`src/rtl/hazard_ctrl_if.sv`:
```
// Purpose: ID-stage instruction fields and redirect in; pipeline hold/flush controls, forward selects and counters out.
// Latency: none (bundle of wires only).
// Backpressure: the stall_* and bubble outputs hold the front of the pipeline; the flush outputs clear it.
interface hazard_ctrl_if #(
    parameter int REG_AW = 5,
    parameter int CNT_W  = 32
);
    // pipeline -> controller
    logic              id_valid;
    logic [REG_AW-1:0] id_rs1;
    logic [REG_AW-1:0] id_rs2;
    logic              id_rs1_used;
    logic              id_rs2_used;
    logic [REG_AW-1:0] id_rd;
    logic              id_regwrite;
    logic              id_memread;
    logic              redirect;

    // controller -> pipeline
    logic              stall_pc;
    logic              stall_if_id;
    logic              bubble_id_ex;
    logic              flush_if_id;
    logic              flush_id_ex;
    logic              flush_ex_mem;
    logic [1:0]        fwd_a;
    logic [1:0]        fwd_b;
    logic              id_byp_a;
    logic              id_byp_b;
    logic [CNT_W-1:0]  stall_cnt;
    logic [CNT_W-1:0]  flush_cnt;

    modport master (
        output id_valid, id_rs1, id_rs2, id_rs1_used, id_rs2_used,
               id_rd, id_regwrite, id_memread, redirect,
        input  stall_pc, stall_if_id, bubble_id_ex,
               flush_if_id, flush_id_ex, flush_ex_mem,
               fwd_a, fwd_b, id_byp_a, id_byp_b, stall_cnt, flush_cnt
    );

    modport slave (
        input  id_valid, id_rs1, id_rs2, id_rs1_used, id_rs2_used,
               id_rd, id_regwrite, id_memread, redirect,
        output stall_pc, stall_if_id, bubble_id_ex,
               flush_if_id, flush_id_ex, flush_ex_mem,
               fwd_a, fwd_b, id_byp_a, id_byp_b, stall_cnt, flush_cnt
    );
endinterface

```
`src/rtl/hazard_ctrl.sv`:
```
// Purpose: LEGv8 5-stage hazard unit: EX/MEM/WB destination shadow, forwarding selects, load-use/RAW stalls, redirect flushes.
// Latency: all controls combinational in the same cycle; the shadow advances on the same edge as the pipeline registers.
// Backpressure: a hazard holds PC and IF_ID and bubbles ID_EX; a redirect flushes the front three stages and overrides any stall.
module hazard_ctrl #(
    parameter int REG_AW   = 5,
    parameter int ZERO_REG = 31,
    parameter bit FWD_EN   = 1'b1,
    parameter int CNT_W    = 32
) (
    input logic        clock,
    input logic        reset_n,
    hazard_ctrl_if.slave bus
);
    localparam logic [REG_AW-1:0] ZERO_IDX = REG_AW'(ZERO_REG);

    typedef struct packed {
        logic              valid;
        logic [REG_AW-1:0] rd;
        logic              regwrite;
        logic              memread;
        logic [REG_AW-1:0] rs1;
        logic [REG_AW-1:0] rs2;
        logic              rs1_used;
        logic              rs2_used;
    } shadow_t;

    shadow_t ex_q, mem_q, wb_q, id_ent;
    logic    hazard, stall, flush;
    logic [CNT_W-1:0] stall_cnt_q, flush_cnt_q;

    // p writes the register that source r actually reads (XZR never counts)
    function automatic logic writes(input shadow_t p, input logic [REG_AW-1:0] r, input logic used);
        return p.valid && p.regwrite && (p.rd == r) && (r != ZERO_IDX) && used;
    endfunction

    // EX operand select: MEM result is newer than WB, so it wins; a bubble in EX never forwards
    function automatic logic [1:0] fwd_sel(input logic [REG_AW-1:0] r, input logic used);
        logic [1:0] sel;
        sel = 2'b00;
        if (FWD_EN && ex_q.valid) begin
            if (writes(mem_q, r, used))     sel = 2'b01;
            else if (writes(wb_q, r, used)) sel = 2'b10;
        end
        return sel;
    endfunction

    // Pack the ID instruction into a shadow entry and decide stall/flush for this cycle
    always_comb begin
        id_ent          = '0;
        id_ent.valid    = bus.id_valid;
        id_ent.rd       = bus.id_rd;
        id_ent.regwrite = bus.id_regwrite;
        id_ent.memread  = bus.id_memread;
        id_ent.rs1      = bus.id_rs1;
        id_ent.rs2      = bus.id_rs2;
        id_ent.rs1_used = bus.id_rs1_used;
        id_ent.rs2_used = bus.id_rs2_used;

        hazard = 1'b0;
        if (bus.id_valid) begin
            if (FWD_EN) begin
                // only a load in EX cannot be forwarded in time
                hazard = ex_q.memread &&
                         (writes(ex_q, bus.id_rs1, bus.id_rs1_used) ||
                          writes(ex_q, bus.id_rs2, bus.id_rs2_used));
            end else begin
                // no forwarding: wait until the producer sits in WB (covered by the ID bypass)
                hazard = writes(ex_q,  bus.id_rs1, bus.id_rs1_used) ||
                         writes(ex_q,  bus.id_rs2, bus.id_rs2_used) ||
                         writes(mem_q, bus.id_rs1, bus.id_rs1_used) ||
                         writes(mem_q, bus.id_rs2, bus.id_rs2_used);
            end
        end

        // reset forces every control low even if redirect is still asserted upstream
        flush = reset_n && bus.redirect;
        stall = reset_n && hazard && !bus.redirect;
    end

    assign bus.stall_pc     = stall;
    assign bus.stall_if_id  = stall;
    assign bus.bubble_id_ex = stall;
    assign bus.flush_if_id  = flush;
    assign bus.flush_id_ex  = flush;
    assign bus.flush_ex_mem = flush;
    assign bus.fwd_a        = fwd_sel(ex_q.rs1, ex_q.rs1_used);
    assign bus.fwd_b        = fwd_sel(ex_q.rs2, ex_q.rs2_used);
    assign bus.id_byp_a     = bus.id_valid && writes(wb_q, bus.id_rs1, bus.id_rs1_used);
    assign bus.id_byp_b     = bus.id_valid && writes(wb_q, bus.id_rs2, bus.id_rs2_used);
    assign bus.stall_cnt    = stall_cnt_q;
    assign bus.flush_cnt    = flush_cnt_q;

    // WB source fields and memread are carried only so every stage has the same entry shape
    logic unused_wb;
    assign unused_wb = ^{wb_q.memread, wb_q.rs1, wb_q.rs2, wb_q.rs1_used, wb_q.rs2_used};

    // Shadow shift: redirect kills EX/MEM, a stall inserts a bubble in EX, otherwise ID enters EX
    always_ff @(posedge clock or negedge reset_n) begin
        if (!reset_n) begin
            ex_q  <= '0;
            mem_q <= '0;
            wb_q  <= '0;
        end else begin
            wb_q <= mem_q;
            if (bus.redirect) begin
                ex_q  <= '0;
                mem_q <= '0;
            end else if (stall) begin
                ex_q  <= '0;
                mem_q <= ex_q;
            end else begin
                ex_q  <= id_ent;
                mem_q <= ex_q;
            end
        end
    end

    // Saturating stall and flush event counters
    always_ff @(posedge clock or negedge reset_n) begin
        if (!reset_n) begin
            stall_cnt_q <= '0;
            flush_cnt_q <= '0;
        end else begin
            if (stall && (stall_cnt_q != '1))
                stall_cnt_q <= stall_cnt_q + CNT_W'(1);
            if (flush && (flush_cnt_q != '1))
                flush_cnt_q <= flush_cnt_q + CNT_W'(1);
        end
    end
endmodule

```
`src/flat_wrapper.sv`:
```
// flat-port wrapper written by rule: the top's interface ports become plain ports
module hazard_ctrl_flat 
#(
    parameter int REG_AW   = 5,
    parameter int ZERO_REG = 31,
    parameter bit FWD_EN   = 1'b1,
    parameter int CNT_W    = 32
)
  (clock, reset_n, bus_id_valid, bus_id_rs1, bus_id_rs2, bus_id_rs1_used, bus_id_rs2_used, bus_id_rd, bus_id_regwrite, bus_id_memread, bus_redirect, bus_stall_pc, bus_stall_if_id, bus_bubble_id_ex, bus_flush_if_id, bus_flush_id_ex, bus_flush_ex_mem, bus_fwd_a, bus_fwd_b, bus_id_byp_a, bus_id_byp_b, bus_stall_cnt, bus_flush_cnt);
  hazard_ctrl_if #(.REG_AW(REG_AW), .CNT_W(CNT_W)) bus_i ();
  input logic clock;
  input logic reset_n;
  input wire logic [$bits(bus_i.id_valid)-1:0] bus_id_valid;
  input wire logic [$bits(bus_i.id_rs1)-1:0] bus_id_rs1;
  input wire logic [$bits(bus_i.id_rs2)-1:0] bus_id_rs2;
  input wire logic [$bits(bus_i.id_rs1_used)-1:0] bus_id_rs1_used;
  input wire logic [$bits(bus_i.id_rs2_used)-1:0] bus_id_rs2_used;
  input wire logic [$bits(bus_i.id_rd)-1:0] bus_id_rd;
  input wire logic [$bits(bus_i.id_regwrite)-1:0] bus_id_regwrite;
  input wire logic [$bits(bus_i.id_memread)-1:0] bus_id_memread;
  input wire logic [$bits(bus_i.redirect)-1:0] bus_redirect;
  output wire logic [$bits(bus_i.stall_pc)-1:0] bus_stall_pc;
  output wire logic [$bits(bus_i.stall_if_id)-1:0] bus_stall_if_id;
  output wire logic [$bits(bus_i.bubble_id_ex)-1:0] bus_bubble_id_ex;
  output wire logic [$bits(bus_i.flush_if_id)-1:0] bus_flush_if_id;
  output wire logic [$bits(bus_i.flush_id_ex)-1:0] bus_flush_id_ex;
  output wire logic [$bits(bus_i.flush_ex_mem)-1:0] bus_flush_ex_mem;
  output wire logic [$bits(bus_i.fwd_a)-1:0] bus_fwd_a;
  output wire logic [$bits(bus_i.fwd_b)-1:0] bus_fwd_b;
  output wire logic [$bits(bus_i.id_byp_a)-1:0] bus_id_byp_a;
  output wire logic [$bits(bus_i.id_byp_b)-1:0] bus_id_byp_b;
  output wire logic [$bits(bus_i.stall_cnt)-1:0] bus_stall_cnt;
  output wire logic [$bits(bus_i.flush_cnt)-1:0] bus_flush_cnt;
  assign bus_i.id_valid = bus_id_valid;
  assign bus_i.id_rs1 = bus_id_rs1;
  assign bus_i.id_rs2 = bus_id_rs2;
  assign bus_i.id_rs1_used = bus_id_rs1_used;
  assign bus_i.id_rs2_used = bus_id_rs2_used;
  assign bus_i.id_rd = bus_id_rd;
  assign bus_i.id_regwrite = bus_id_regwrite;
  assign bus_i.id_memread = bus_id_memread;
  assign bus_i.redirect = bus_redirect;
  assign bus_stall_pc = bus_i.stall_pc;
  assign bus_stall_if_id = bus_i.stall_if_id;
  assign bus_bubble_id_ex = bus_i.bubble_id_ex;
  assign bus_flush_if_id = bus_i.flush_if_id;
  assign bus_flush_id_ex = bus_i.flush_id_ex;
  assign bus_flush_ex_mem = bus_i.flush_ex_mem;
  assign bus_fwd_a = bus_i.fwd_a;
  assign bus_fwd_b = bus_i.fwd_b;
  assign bus_id_byp_a = bus_i.id_byp_a;
  assign bus_id_byp_b = bus_i.id_byp_b;
  assign bus_stall_cnt = bus_i.stall_cnt;
  assign bus_flush_cnt = bus_i.flush_cnt;
  hazard_ctrl #(.REG_AW(REG_AW), .ZERO_REG(ZERO_REG), .FWD_EN(FWD_EN), .CNT_W(CNT_W)) u_core (.clock(clock), .reset_n(reset_n), .bus(bus_i));
endmodule
```
`config.mk`:
```
export PLATFORM = asap7
export DESIGN_NAME = hazard_ctrl_flat
export DESIGN_NICKNAME = d
export VERILOG_FILES = /design/src/rtl/hazard_ctrl_if.sv /design/src/rtl/hazard_ctrl.sv /design/src/flat_wrapper.sv
export SDC_FILE = /design/constraint.sdc
export NUM_CORES = 1
export LEC_CHECK = 0
export BUFFER_PORTS_ARGS = -buffer_cell BUFx2_ASAP7_75t_R
export CAP_MARGIN = 15
export CORE_ASPECT_RATIO = 1.5
export CORE_UTILIZATION = 39
export CORNER = TC
export DETAILED_ROUTE_END_ITERATION = 12
export PLACE_DENSITY = 0.73
export SLEW_MARGIN = 20
export SYNTH_ARGS = -nofsm -noshare
export SYNTH_HDL_FRONTEND = slang
export SYNTH_SLANG_ARGS = --single-unit
```
`constraint.sdc`:
```
# times in ps, capacitances in fF
create_clock -name clock -period 360 [get_ports clock]
set_input_delay 72 -clock clock [delete_from_list [all_inputs] [get_ports clock]]
set_output_delay 72 -clock clock [all_outputs]
set_load 0.5 [all_outputs]
```
# Yosys cells after proc, flatten, opt, wreduce, memory -nomap -nowiden
# Index checks and enable logic that the tools add are counted.
# W data, S select, Z words.
[op_classes] addsub=2 n_mul=0 div_mod_pow=0 n_lt_le_gt_ge=0 n_eq_ne=14 shifts=0 muxes=10 bitwise=0 n_reduce_logical=37
[op_table] op="$add A32 B1 Y32 const B" count=2
[op_table] op="$ne A32 B32 Y1 const B" count=2
[op_table] op="$mux W20" count=3
[op_table] op="$eq A5 B5 Y1" count=8
[op_table] op="$logic_and A1 B1 Y1" count=35
[op_table] op="$ne A5 B5 Y1 const B" count=4
[op_table] op="$mux W2" count=6
[op_table] op="$logic_not A1 Y1" count=1
[op_table] op="$logic_or A1 B1 Y1" count=1
[op_table] op="$mux W1" count=1
[word_totals] reg_bits=98 latch_bits=0 mem_bits_rw=0 romBits=0 input_bits=23 wordCells=79 n_memories=0

# Depth between registers and ports, before layout
# Gate-level depths: netlist of the first run.
[depth] ltp_word=11 mapped_depth=8 ltp_nobuf=6

# Worst setup path before layout of the first run
# OpenSTA, ideal clock, no wires.
[synth_timing] path_kind="register to register" start="register u_core.stall_cnt_q[11], in the netlist u_core.bus.stall_cnt[11]" end="register u_core.stall_cnt_q[15], in the netlist u_core.bus.stall_cnt[15]" t_arrival_ps=340.7 path_slack_ps=-5.6 path_stages_with_launch=9 n_path_buf=2 path_cell_list="DFFASRHQNx1 > OR4x1 > OR5x1 > BUFx2 > OR4x1 > OAI21x1 > BUFx6f > OR3x1 > XNOR2x1"
[synth_between] elab_chain_len=2 elab_cells_between_ends=3 cone_classes="add/sub: 1; eq/ne: 1; reduce/logical: 1"
[synth_rtl] element="start: declaration" line="hazard_ctrl.sv:29" text="logic [CNT_W-1:0] stall_cnt_q, flush_cnt_q;"
[synth_rtl] element="start signal: assignment" line="hazard_ctrl.sv:125" text="stall_cnt_q <= stall_cnt_q + CNT_W'(1);"
[synth_rtl] element="branches (longest 2 deep; another with $add A32 B1 Y32)"
# Several ways; the timed one is not identified.
# A chain may end at the register's enable or synchronous reset.

# Worst setup path after layout of the first run
[layout_timing] start="register u_core.wb_q[16] (netlist name)" end="output bus_fwd_a[1]"
[layout_between] elab_chain_len=7
[layout_rtl] element="start: declaration" line="hazard_ctrl.sv:27" text="shadow_t ex_q, mem_q, wb_q, id_ent;"
[layout_rtl] element="start signal: assignment" line="hazard_ctrl.sv:104" text="wb_q <= mem_q;"
[layout_rtl] element="$eq A5 B5 Y1" line="hazard_ctrl.sv:33" text="return p.valid && p.regwrite && (p.rd == r) && (r != ZERO_IDX) && used;"
[layout_rtl] element="$logic_and A1 B1 Y1 (3 in series)" line="hazard_ctrl.sv:33"
[layout_rtl] element="$mux W2" line="hazard_ctrl.sv:42" text="else if (writes(wb_q, r, used)) sel = 2'b10;"
[layout_rtl] element="$mux W2" line="hazard_ctrl.sv:41" text="if (writes(mem_q, r, used)) sel = 2'b01;"
[layout_rtl] element="$mux W2" line="hazard_ctrl.sv:40" text="if (FWD_EN && ex_q.valid) begin"
[layout_rtl] element="end: declaration" line="flat_wrapper.sv:28" text="output wire logic [$bits(bus_i.fwd_a)-1:0] bus_fwd_a;"
# No other way between the ends.

==> results of run 1 <==
==> power groups by stage <==
stage,registers (uW),logic (uW),clock network [uW]
global placement,285,128,0
finish,277,130,188
detailed placement,285,128,0
global route,279,138,202
CTS,277,130,192
floorplan,282,85.8,0
==> cell type report <==
cell class	instances	area share, %
inverter	83	3.853
multi-input combinational	291	35.51
tie	98	4.549
clock inverter	4	0.4332
tap	124	3.837
clock buffer	11	1.408
timing repair buffer	131	10.99
sequential	98	39.42
==> Yosys cell counts, types with 11 or more instances <==
cell type / instances / area [um^2]
XNOR2x2: 42 / 6.736
XOR2x2: 34 / 5.453
OR5x1: 16 / 1.866
AND4x1: 14 / 1.429
OAI21x1: 11 / 1.283
OR3x1: 37 / 3.237
NOR2x1: 27 / 2.362
INVx1: 83 / 3.630
OR4x1: 21 / 2.143
AND2x2: 31 / 2.712
DFFASRHQNx1: 98 / 37.15
==> worst max path at each step <==
stage                                      endpoint
6_report                               bus_fwd_a[1]
2_1_floorplan  u_core.bus.stall_cnt[15]$_DFFE_PN0P_
4_1_cts                                bus_fwd_a[1]
5_1_grt                                bus_fwd_a[1]
3_3_place_gp   u_core.bus.stall_cnt[15]$_DFFE_PN0P_
3_5_place_dp   u_core.bus.stall_cnt[15]$_DFFE_PN0P_
==> flip-flops by register name, summed over array words and instances (netlist names) <==
signal	flops
u_core.bus.flush_cnt	32
u_core.bus.stall_cnt	32
u_core.ex_q	20
u_core.mem_q	7
u_core.wb_q	7
==> through the flow <==
step                      worst slack [ps]  util [%]
after floorplan                   -0.02665         -
after global placement               17.02     48.52
after detailed placement             15.08     48.52
after CTS                           -29.12     49.64
after global routing                -39.03     49.88
final                               -25.55     49.88
==> placed cells by master, fill, tap and decap left out <==
cell / n
AND4x1: 14
BUFx10: 2
AND2x2: 31
NAND2x1: 9
OA21x2: 9
OA211x2: 1
OR4x2: 2
INVx1: 83
OR5x1: 16
NOR3x1: 3
OA31x2: 1
BUFx2: 88
AND5x1: 4
XNOR2x2: 42
INVx6: 2
OR4x1: 21
BUFx6f: 3
XNOR2x1: 2
TIEHIx1: 98
OR2x2: 9
INVx4: 2
NAND3x1: 1
OAI21x1: 11
BUFx4: 9
AO33x2: 1
BUFx3: 40
AOI21x1: 6
AND3x1: 7
XOR2x2: 34
OR3x1: 37
NOR2x1: 27
DFFASRHQNx1: 98
AO21x1: 3
==> per-layer routing <==
metal	share of wire (%)	vias up
M4	8.1	65
M6	0	0
M7	0	-
M2	34	2848
M5	3.9	0
M3	54	258
M1	-	1933
==> cell families after synthesis <==
kind of cell,after synthesis
buffers and inverters,94
AOI/OAI and AO/OA,32
other,1
and+or+nand+nor,181
xor gates and xnor gates,78
DFF,98
==> critical path, stage by stage (launching register included) <==
cell and delay [ps]:
DFFASRHQNx1 76, XOR2x2 33, OR5x1 48, INVx1 10
AND4x1 30, AND4x1 31, BUFx3 18
==> what timing repair did <==
item	4_1_cts	5_1_grt
setup buffers	3	5
pin swaps	17	5
hold endpoints to repair	0	0
resized for setup	8	1
setup endpoints to repair	8	10
==> summary.md, run 1 <==
| Metric | Value |
|---|---|
| Outcome | finished, violations left |
| Violations in the final reports | setup timing |
| Compound-gate portion of the synthesized area | 4.848% |
| Xor and xnor fraction of the mapped netlist area | between 10% and 20% |
| First DRT Iteration DRCs | 86 |
| H-tree levels | 3 |
| Most used routing layer | M3 |
| Die height | 19.01 um |
| M4 Usage GRT | 2.569% |
| Placed cell count | approximately 800 |
| Adder-cell share of the synthesized area | 0% |
| Hold Crit Start | bus_id_memread |
| Hold Buf Count CTS | 0 |
| Number of max-slew violations in the final report | 0 |
| Drt total wl | 1.518 mm |
| Worst-path maximum fanout | 3 |
| Hold violation total from the final report | 0 |
| Internal power | 399.7 uW |
| Combined flip-flop and latch cell area | around 37 um^2 |
| Final critical-path share of the clock period | 107.1% |
| Combinational cell fraction of total power | approximately 22% |
| Critical path startpoint | u_core.wb_q[16]$_DFF_PN0_ |
| Detailed-route DRC error count | 0 |
| First-pass GRT wire length | between 2 and 2.5 mm |
| Largest family of logic cells by synthesized area | simple AND/OR/NAND/NOR gates |
| Class of the tightest hold or removal check | in2reg |
| WL M4 | ~120 um |
| Critical path type | reg2out |
| Sequential fraction of design power | between 40 and 50% |
| Starting Density | 39.80% |
| Gr usage total | around 7.5% |
| M3 Wirelength | roughly 800 um |
| CTS max path bufs | 2 |
| Pin count of the biggest net entering global routing | between 90 and 100 |
| Estimated wirelength of the detail-placed design | ~1.2 mm |
| Depth of the worst register-to-register path | 7 |
| Max Cap Violations | 0 |
| Count of buffers inserted at the top-level ports | 98 |
| Async SR Flop Fraction | 100.0% |
| Worst rel slew slack | 45.70% |
| Clock insertion delay at the later pin of the skew report | roughly 68 ps |
| Gate count of the mapped netlist | ~480 |
| R2r startpoint | u_core.bus.stall_cnt[2]$_DFFE_PN0P_ |
| IO Pins | 99 |
| Worst vdd rail ir drop | about 0.0026 V |
| Routed length per placed instance | ~1.8 um |
| Number of unique standard cell types used by synthesis | 29 |
| Hold Worst Slack | roughly 19 ps |
| Post-route minimum period | slightly below 400 ps |
| CTS Sinks | 98 |
| Wire length on M2 | 512 um |
| Sort of element at the end of the critical path | primary output |
| Element type at the critical path start | flop |
| Placer Congestion | roughly 0.56 |
| Reg2reg end | u_core.bus.stall_cnt[10]$_DFFE_PN0P_ |
| Total power consumption of the routed design | around 600 uW |
| Ant diodes | 0 |
| Pin slew with the least headroom to its limit | about 170 ps |
| Count of state elements after synthesis | 98 |
| Top_reg_cell synth | DFFASRHQNx1 |
| Worst setup margin | -25.55 ps |
| Number of setup violations in the final report | 4 |
| Ratio of cells with drive above 1 in the final layout | a little under 40% |
| Number of buffers inserted during clock tree synthesis | 9 |
| Setup TNS | -71.58 ps |
| Power per cell area | between 6000 and 7000 nW/um^2 |
| Fmax | about 2600 MHz |
| RSZ-0062 raised after global routing | true |
| Global-route congestion overflow total | 0 |
| M2 GRT Util | between 10% and 20% |
| Flop2flop setup slack | 11 ps |
| Final-stage net count | ~740 |
| DP Area | a little over 90 um^2 |
| Routed vias | 5104 |
| Clock tree from TritonCTS | done |
| Finished Cell Area | between 90 and 100 um^2 |
| Switching power share of the total | approximately a third |
| Num rows | slightly above 60 |
| Average cell area after synthesis | 0.1553 um^2 |
| Number of cells on the worst hold path | 2 |
| Net switching power | a little under 200 uW |
| Die footprint | 253.5 um^2 |
| WHS Endpoint | u_core.ex_q[12]$_DFF_PN0_ |
| Number of global-route vias before repair | ~4800 |
| Yosys warning total | 1 |
| First-pass detailed-route iteration total | 3 |
| Area Overhead vs Synth | 25.32% |
| Core footprint | 188.9 um^2 |
| Clock-pin slew reported for the worst setup and hold paths after clock tree synthesis | roughly 33 ps |
| Filler cells | 1005 |
| Required arrival time at the worst endpoint | about 290 ps |
| Arr. time, crit path | roughly 310 ps |
| Total area of multi-input combinational cells | 33.46 um^2 |
| Fraction of M3 tracks used by global routing | ~16% |
| Clock root buffer | BUFx4 |
| Mapped cell area | ~75 um^2 |
| Simple-gate area share of the yosys netlist | between 20% and 30% |
| Count of non-filler cells in the finished layout | between 800 and 900 |
| Share of synthesized area occupied by flip-flops and latches | 49.41% |
| Antenna violation net count after detailed routing | 0 |
| Via count normalized by instance count | around 6 |
| Worst clock skew | 6.329 ps |
| DIE WIDTH | 13.34 um |
| Static leakage | ~0.07 uW |
| Clock share of power | between 30% and 40% |
No activity file was read; power rests on OpenSTA's default activity.
==> inputs of run 2 (changes only) <==
CORE_UTILIZATION = 52   (was 39)
PLACE_DENSITY = 0.89   (was 0.73)
==> run 2 against run 1 <==
  * The flow still finishes with violations (setup timing)
  * Critical path type unchanged
  * Core utilization rose by 16 points
  * Combinational power barely moved
  * Hold slack improved by 3.5 ps
  * First-iteration DRC count rose by 12%
  * Power fell by 0.46%
  * Highest routed layer unchanged
  * Critical endpoint unchanged
  * Clock skew fell by 1.4 ps
==> summary.md, run 2 (synthesized netlist as in run 1, its figures left out) <==
| Metric | Value |
|---|---|
| CTS Sinks | 98 |
| Routed vias | a little over 5000 |
| Antenna violation net count after detailed routing | 0 |
| RSZ-0062 raised after global routing | true |
| Estimated wirelength of the detail-placed design | between 1 and 1.5 mm |
| Sequential fraction of design power | between 40 and 50% |
| M3 Wirelength | 859 um |
| Max Cap Violations | 0 |
| Power per cell area | 6334 nW/um^2 |
| CTS max path bufs | 2 |
| CP max stage delay | a little under 80 ps |
| Pin count of the biggest net entering global routing | 99 |
| Ordered list of cells on the worst path | XOR2x2 > OR5x1 > INVx1 > AND4x1 > AND4x1 > BUFx3 |
| Die height | between 15 and 20 um |
| Internal power | just over 400 uW |
| First-pass detailed-route iteration total | 3 |
| Via count normalized by instance count | ~6.3 |
| Gr usage total | a little under a tenth |
| Worst clock skew | 4.881 ps |
| Post-route minimum period | between 300 and 400 ps |
| Crit path max-delay family | simple AND/OR/NAND/NOR gates |
| Clock tree from TritonCTS | done |
| Critical path startpoint | u_core.wb_q[16]$_DFF_PN0_ |
| Clock root buffer | BUFx4 |
| WL M4 | ~140 um |
| Static leakage | between 0.06 and 0.07 uW |
| Combinational cell fraction of total power | 22.1% |
| Clock-pin slew reported for the worst setup and hold paths after clock tree synthesis | about 27 ps |
| Critical path type | reg2out |
| CP max-delay cell | DFFASRHQNx1 |
| Placer Congestion | slightly above 0.6 |
| Violations in the final reports | setup timing |
| R2r startpoint | u_core.bus.stall_cnt[5]$_DFFE_PN0P_ |
| DP Area | ~90 um^2 |
| Pin slew with the least headroom to its limit | 171.9 ps |
| Fmax | between 2000 and 3000 MHz |
| Final critical-path share of the clock period | 106.8% |
| Final-stage net count | about 730 |
| Hold Crit Start | bus_redirect |
| Num rows | 54 |
| Routed length per placed instance | 1.836 um |
| Starting Density | between 50% and 60% |
| Worst rel slew slack | between 40 and 50% |
| IO Pins | just under 100 |
| Clock insertion delay at the later pin of the skew report | roughly 66 ps |
| DIE WIDTH | 11.82 um |
| Number of global-route vias before repair | a little over 5000 |
| Clock share of power | a little under a third |
| Class of the tightest hold or removal check | in2reg |
| Number of max-slew violations in the final report | 0 |
| Detailed-route DRC error count | 0 |
| Switching power share of the total | 31.48% |
| Worst-path maximum fanout | 4 |
| Net switching power | 186.5 uW |
| Element type at the critical path start | flop |
| Core footprint | between 100 and 150 um^2 |
| Count of buffers inserted at the top-level ports | a little under 100 |
| Finished Cell Area | slightly above 90 um^2 |
| H-tree levels | 3 |
| Hold Worst Slack | 22.20 ps |
| Wire length on M2 | 436 um |
| Required arrival time at the worst endpoint | 288 ps |
| Hold Buf Count CTS | 0 |
| Drt total wl | around 1.5 mm |
| Worst setup margin | -24.62 ps |
| Hold violation total from the final report | 0 |
| Area Overhead vs Synth | 24.41% |
| Sort of element at the end of the critical path | primary output |
| First-pass GRT wire length | ~2.4 mm |
| Commonest non-fill, non-tap cells in the layout | DFFASRHQNx1 (98), TIEHIx1 (98), BUFx2 (90) |
| Number of buffers inserted during clock tree synthesis | 9 |
| Number of setup violations in the final report | 4 |
| Worst vdd rail ir drop | roughly 0.0024 V |
| Outcome | finished, violations left |
| Most Frequent Cell on Critical Path | AND4x1 |
| Ant diodes | 0 |
| Arr. time, crit path | approximately 310 ps |
| Die footprint | roughly 200 um^2 |
| First DRT Iteration DRCs | 96 |
| Buffer and inverter count on the worst path | 2 |
| Global-route congestion overflow total | 0 |
| Ratio of cells with drive above 1 in the final layout | a little under two fifths |
-- run 2: cell type report --
type                    instances  area (um^2)
repair buffers                128        10.12
clock buffers                  12        1.502
multi-input cells             291        33.46
fillers                       663        48.96
well taps                     108        3.149
inverters                      83        3.630
flip-flops and latches         98        37.15
tie cells                      98        4.287
clock inverters                 3       0.2479
-- run 2: timing repair --
| action | CTS | global route |
|---|---|---|
| gates resized for setup | 4 | 3 |
| pin swaps | 17 | 9 |
| setup buffers | 4 | 7 |
| endpoints found under the setup margin | 7 | 11 |
-- run 2: stage by stage --
stage | worst slack (ps) | cells | power (uW) | util [%] | TNS (ps)
global placement | 13.16 | 795 | 409.5 | 63.67 | 0
floorplan | -0.02665 | 581 | 368.1 | - | -0.02665
detailed placement | 5.296 | 795 | 413.1 | 63.67 | 0
finish | -24.62 | 821 | 592.5 | 65.64 | -64.62
CTS | -24.48 | 814 | 592.1 | 65.18 | -67.10
global route | -34.74 | 821 | 611.6 | 65.64 | -105.6
-- run 2: per-layer routing --
layer,track usage [%],vias up,share of wire (%)
M7,0,-,0
M6,0,0,0
M5,3.252,0,4.3
M4,2.760,89,9.6
M3,22.19,344,57
M2,17.44,2799,29
M1,-,1926,-
-- run 2: power groups by stage --
| stage | clock (uW) | combinational, uW | sequential [uW] |
|---|---|---|---|
| 5_1_grt | 195 | 137 | 279 |
| 6_report | 184 | 131 | 277 |
| 4_1_cts | 185 | 129 | 278 |
| 3_3_place_gp | 0 | 125 | 284 |
| 3_5_place_dp | 0 | 128 | 285 |
| 2_1_floorplan | 0 | 85.8 | 282 |
-- run 2: path summary, 6_finish.rpt --
| path | end | slack (ps) | cells after the start |
|---|---|---|---|
| min reg2reg | u_core.mem_q[13]$_DFF_PN0_ | 52 | 1 |
| max reg2reg | u_core.bus.stall_cnt[26]$_DFFE_PN0P_ | 9 | 7 |
| min in group asynchronous | u_core.bus.stall_cnt[23]$_DFFE_PN0P_ | 37 | 2 |
| max in group asynchronous | u_core.bus.stall_cnt[17]$_DFFE_PN0P_ | 270 | 2 |
| max | bus_fwd_a[1] | -25 | 6 |
| min | u_core.mem_q[19]$_DFF_PN0_ | 22 | 2 |
==> inputs of run 3 (changes only) <==
CORE_UTILIZATION = 53   (was 52)
CTS_BUF_LIST = BUFx8_ASAP7_75t_R   (was not set)
PLACE_DENSITY = 0.9   (was 0.89)
RECOVER_POWER = 25   (was not set)
==> run 3 against run 2 <==
  * Count of clock-buffer cells in the layout down 3
  * Combinational power is essentially flat
  * The run ends with slew limit, setup timing unresolved
  * Clock skew down 0.80 ps
  * Highest routed layer unchanged
  * Final cell count increased by 0.85%
  * Clock power is 9% higher
  * Final area rose by 0.64%
  * Maximum frequency grew 3.3%
  * First-iteration DRC count grew 82%
  * Via count up 2.2%
  * Critical path depth is the same
  * Core utilization grew 2.4 points
==> summary.md, run 3 (synthesized netlist as in run 1, its figures left out) <==
| Metric | Value |
|---|---|
| Outcome | finished, violations left |
| Routed vias | ~5300 |
| Die footprint | slightly below 200 um^2 |
| Hold violation total from the final report | 0 |
| Gr usage total | approximately a tenth |
| WL M4 | approximately 140 um |
| Critical path type | reg2out |
| Starting Density | between 50% and 60% |
| Worst clock skew | ~4.1 ps |
| Estimated wirelength of the detail-placed design | between 1 and 1.5 mm |
| Wire length on M2 | around 460 um |
| Placer Congestion | about 0.63 |
| Detailed-route DRC error count | 0 |
| Die height | ~17 um |
| Static leakage | roughly 0.07 uW |
| Count of non-filler cells in the finished layout | just over 800 |
| Clock tree from TritonCTS | done |
| Clock root buffer | BUFx8 |
| Number of max-slew violations in the final report | between 90 and 100 |
| Power per cell area | between 6000 and 7000 nW/um^2 |
| Pin slew with the least headroom to its limit | slightly above 400 ps |
| RSZ-0062 raised after global routing | true |
| Final critical-path share of the clock period | 103.5% |
| Hold Worst Slack | 35.56 ps |
| Num rows | 53 |
| Depth of the worst register-to-register path | 7 |
| First DRT Iteration DRCs | about 180 |
| Utilization of the core after routing | 68.06% |
| Via count normalized by instance count | 6.366 |
| Max Cap Violations | 0 |
| Hold Buf Count CTS | 0 |
| Post-route minimum period | around 370 ps |
| Finished Cell Area | about 94 um^2 |
| Area Overhead vs Synth | 25.21% |
| Number of global-route vias before repair | 5121 |
| Arr. time, crit path | between 300 and 400 ps |
| CTS Sinks | 98 |
| Sort of element at the end of the critical path | primary output |
| Class of the tightest hold or removal check | in2reg |
| Final-stage net count | 740 |
| DIE WIDTH | 11.73 um |
| Element type at the critical path start | flop |
| Placed cell count | 800 |
| IO Pins | between 90 and 100 |
| Drt total wl | around 1.6 mm |
| Clock-pin slew reported for the worst setup and hold paths after clock tree synthesis | ~18 ps |
| Required arrival time at the worst endpoint | 288 ps |
| Antenna violation net count after detailed routing | 0 |
| Worst vdd rail ir drop | about 0.0024 V |
| Ratio of cells with drive above 1 in the final layout | about 39% |
| Worst rel slew slack | -29.14% |
| Pin count of the biggest net entering global routing | 99 |
| H-tree levels | 3 |
| DP Area | approximately 91 um^2 |
| M3 Wirelength | 903 um |
| Fmax | around 2700 MHz |
| Routed length per placed instance | between 1.5 and 2 um |
| Core footprint | ~140 um^2 |
| Commonest non-fill, non-tap cells in the layout | DFFASRHQNx1 (98), TIEHIx1 (98), BUFx2 (95) |
| Number of buffers inserted during clock tree synthesis | 9 |
| Ant diodes | 0 |
| First-pass detailed-route iteration total | 4 |
| Number of setup violations in the final report | 3 |
| Number of cells on the worst hold path | 2 |
| Worst setup margin | -12.42 ps |
| Clock insertion delay at the later pin of the skew report | between 50 and 60 ps |
| Count of buffers inserted at the top-level ports | ~100 |
| Violations in the final reports | slew limit, setup timing |
| CTS max path bufs | 2 |
| Worst-path maximum fanout | 4 |
| Global-route congestion overflow total | 0 |
| Post-placement setup slack | ~4.3 ps |
| First-pass GRT wire length | 2.466 mm |
-- run 3: final cells by class --
class	count	area (um^2)
Sequential cell	98	37.15
Clock buffer	9	1.575
Clock inverter	7	0.4374
Inverter	83	3.630
Fill cell	666	44.18
Timing Repair Buffer	136	10.51
Tap cell	106	3.091
Multi-Input combinational cell	291	33.46
Tie cell	98	4.287
-- run 3: repair_timing --
action / CTS / global route
endpoints found under the setup margin: 2 / 8
pin swaps: 8 / 13
setup buffers: 2 / 10
gates cloned: 0 / 0
resized for setup: 2 / 2
-- run 3: through the flow --
stage | TNS [ps] | total power, uW
floorplan | -0.02665 | 368.1
global placement | 0 | 409.6
detailed placement | 0 | 412.8
CTS | -24.03 | 607.8
global route | -45.92 | 626.1
finish | -22.65 | 609.6
-- run 3: per-layer routing --
layer,GRT usage [%],up-vias,share of wire (%)
M1,-,1945,-
M2,18.28,2891,29
M3,23.05,371,58
M4,2.594,64,9.0
M5,3.161,0,3.7
M6,0,0,0
M7,0,-,0
-- run 3: worst max-delay path, cell delays in order (launching register included) --
cell and delay [ps]:
DFFASRHQNx1 77, XOR2x2 34, OR5x1 46, INVx1 11, AND4x1 31, AND4x1 30, BUFx3 17
-- run 3: power by group --
part,switching (uW),internal [uW],leakage [uW]
Sequential,23.4,256,0.0162
Clock,109,91.0,0.00256
Combinational,60.7,68.5,0.0516
Total,194,416,0.0703
-- run 3: final timing paths --
| check | startpoint | end | slack [ps] |
|---|---|---|---|
| worst max-delay path | u_core.wb_q[16]$_DFF_PN0_ | bus_fwd_b[1] | -12 |
| worst min-delay path | bus_id_rd[4] | u_core.ex_q[18]$_DFF_PN0_ | 36 |
| worst max register to register | u_core.ex_q[18]$_DFF_PN0_ | u_core.bus.stall_cnt[3]$_DFFE_PN0P_ | -0.03 |
| worst min register to register | u_core.ex_q[13]$_DFF_PN0_ | u_core.mem_q[13]$_DFF_PN0_ | 53 |
| max in group asynchronous | reset_n | u_core.ex_q[7]$_DFF_PN0_ | 150 |
| min in group asynchronous | reset_n | u_core.bus.flush_cnt[23]$_DFFE_PN0P_ | 142 |
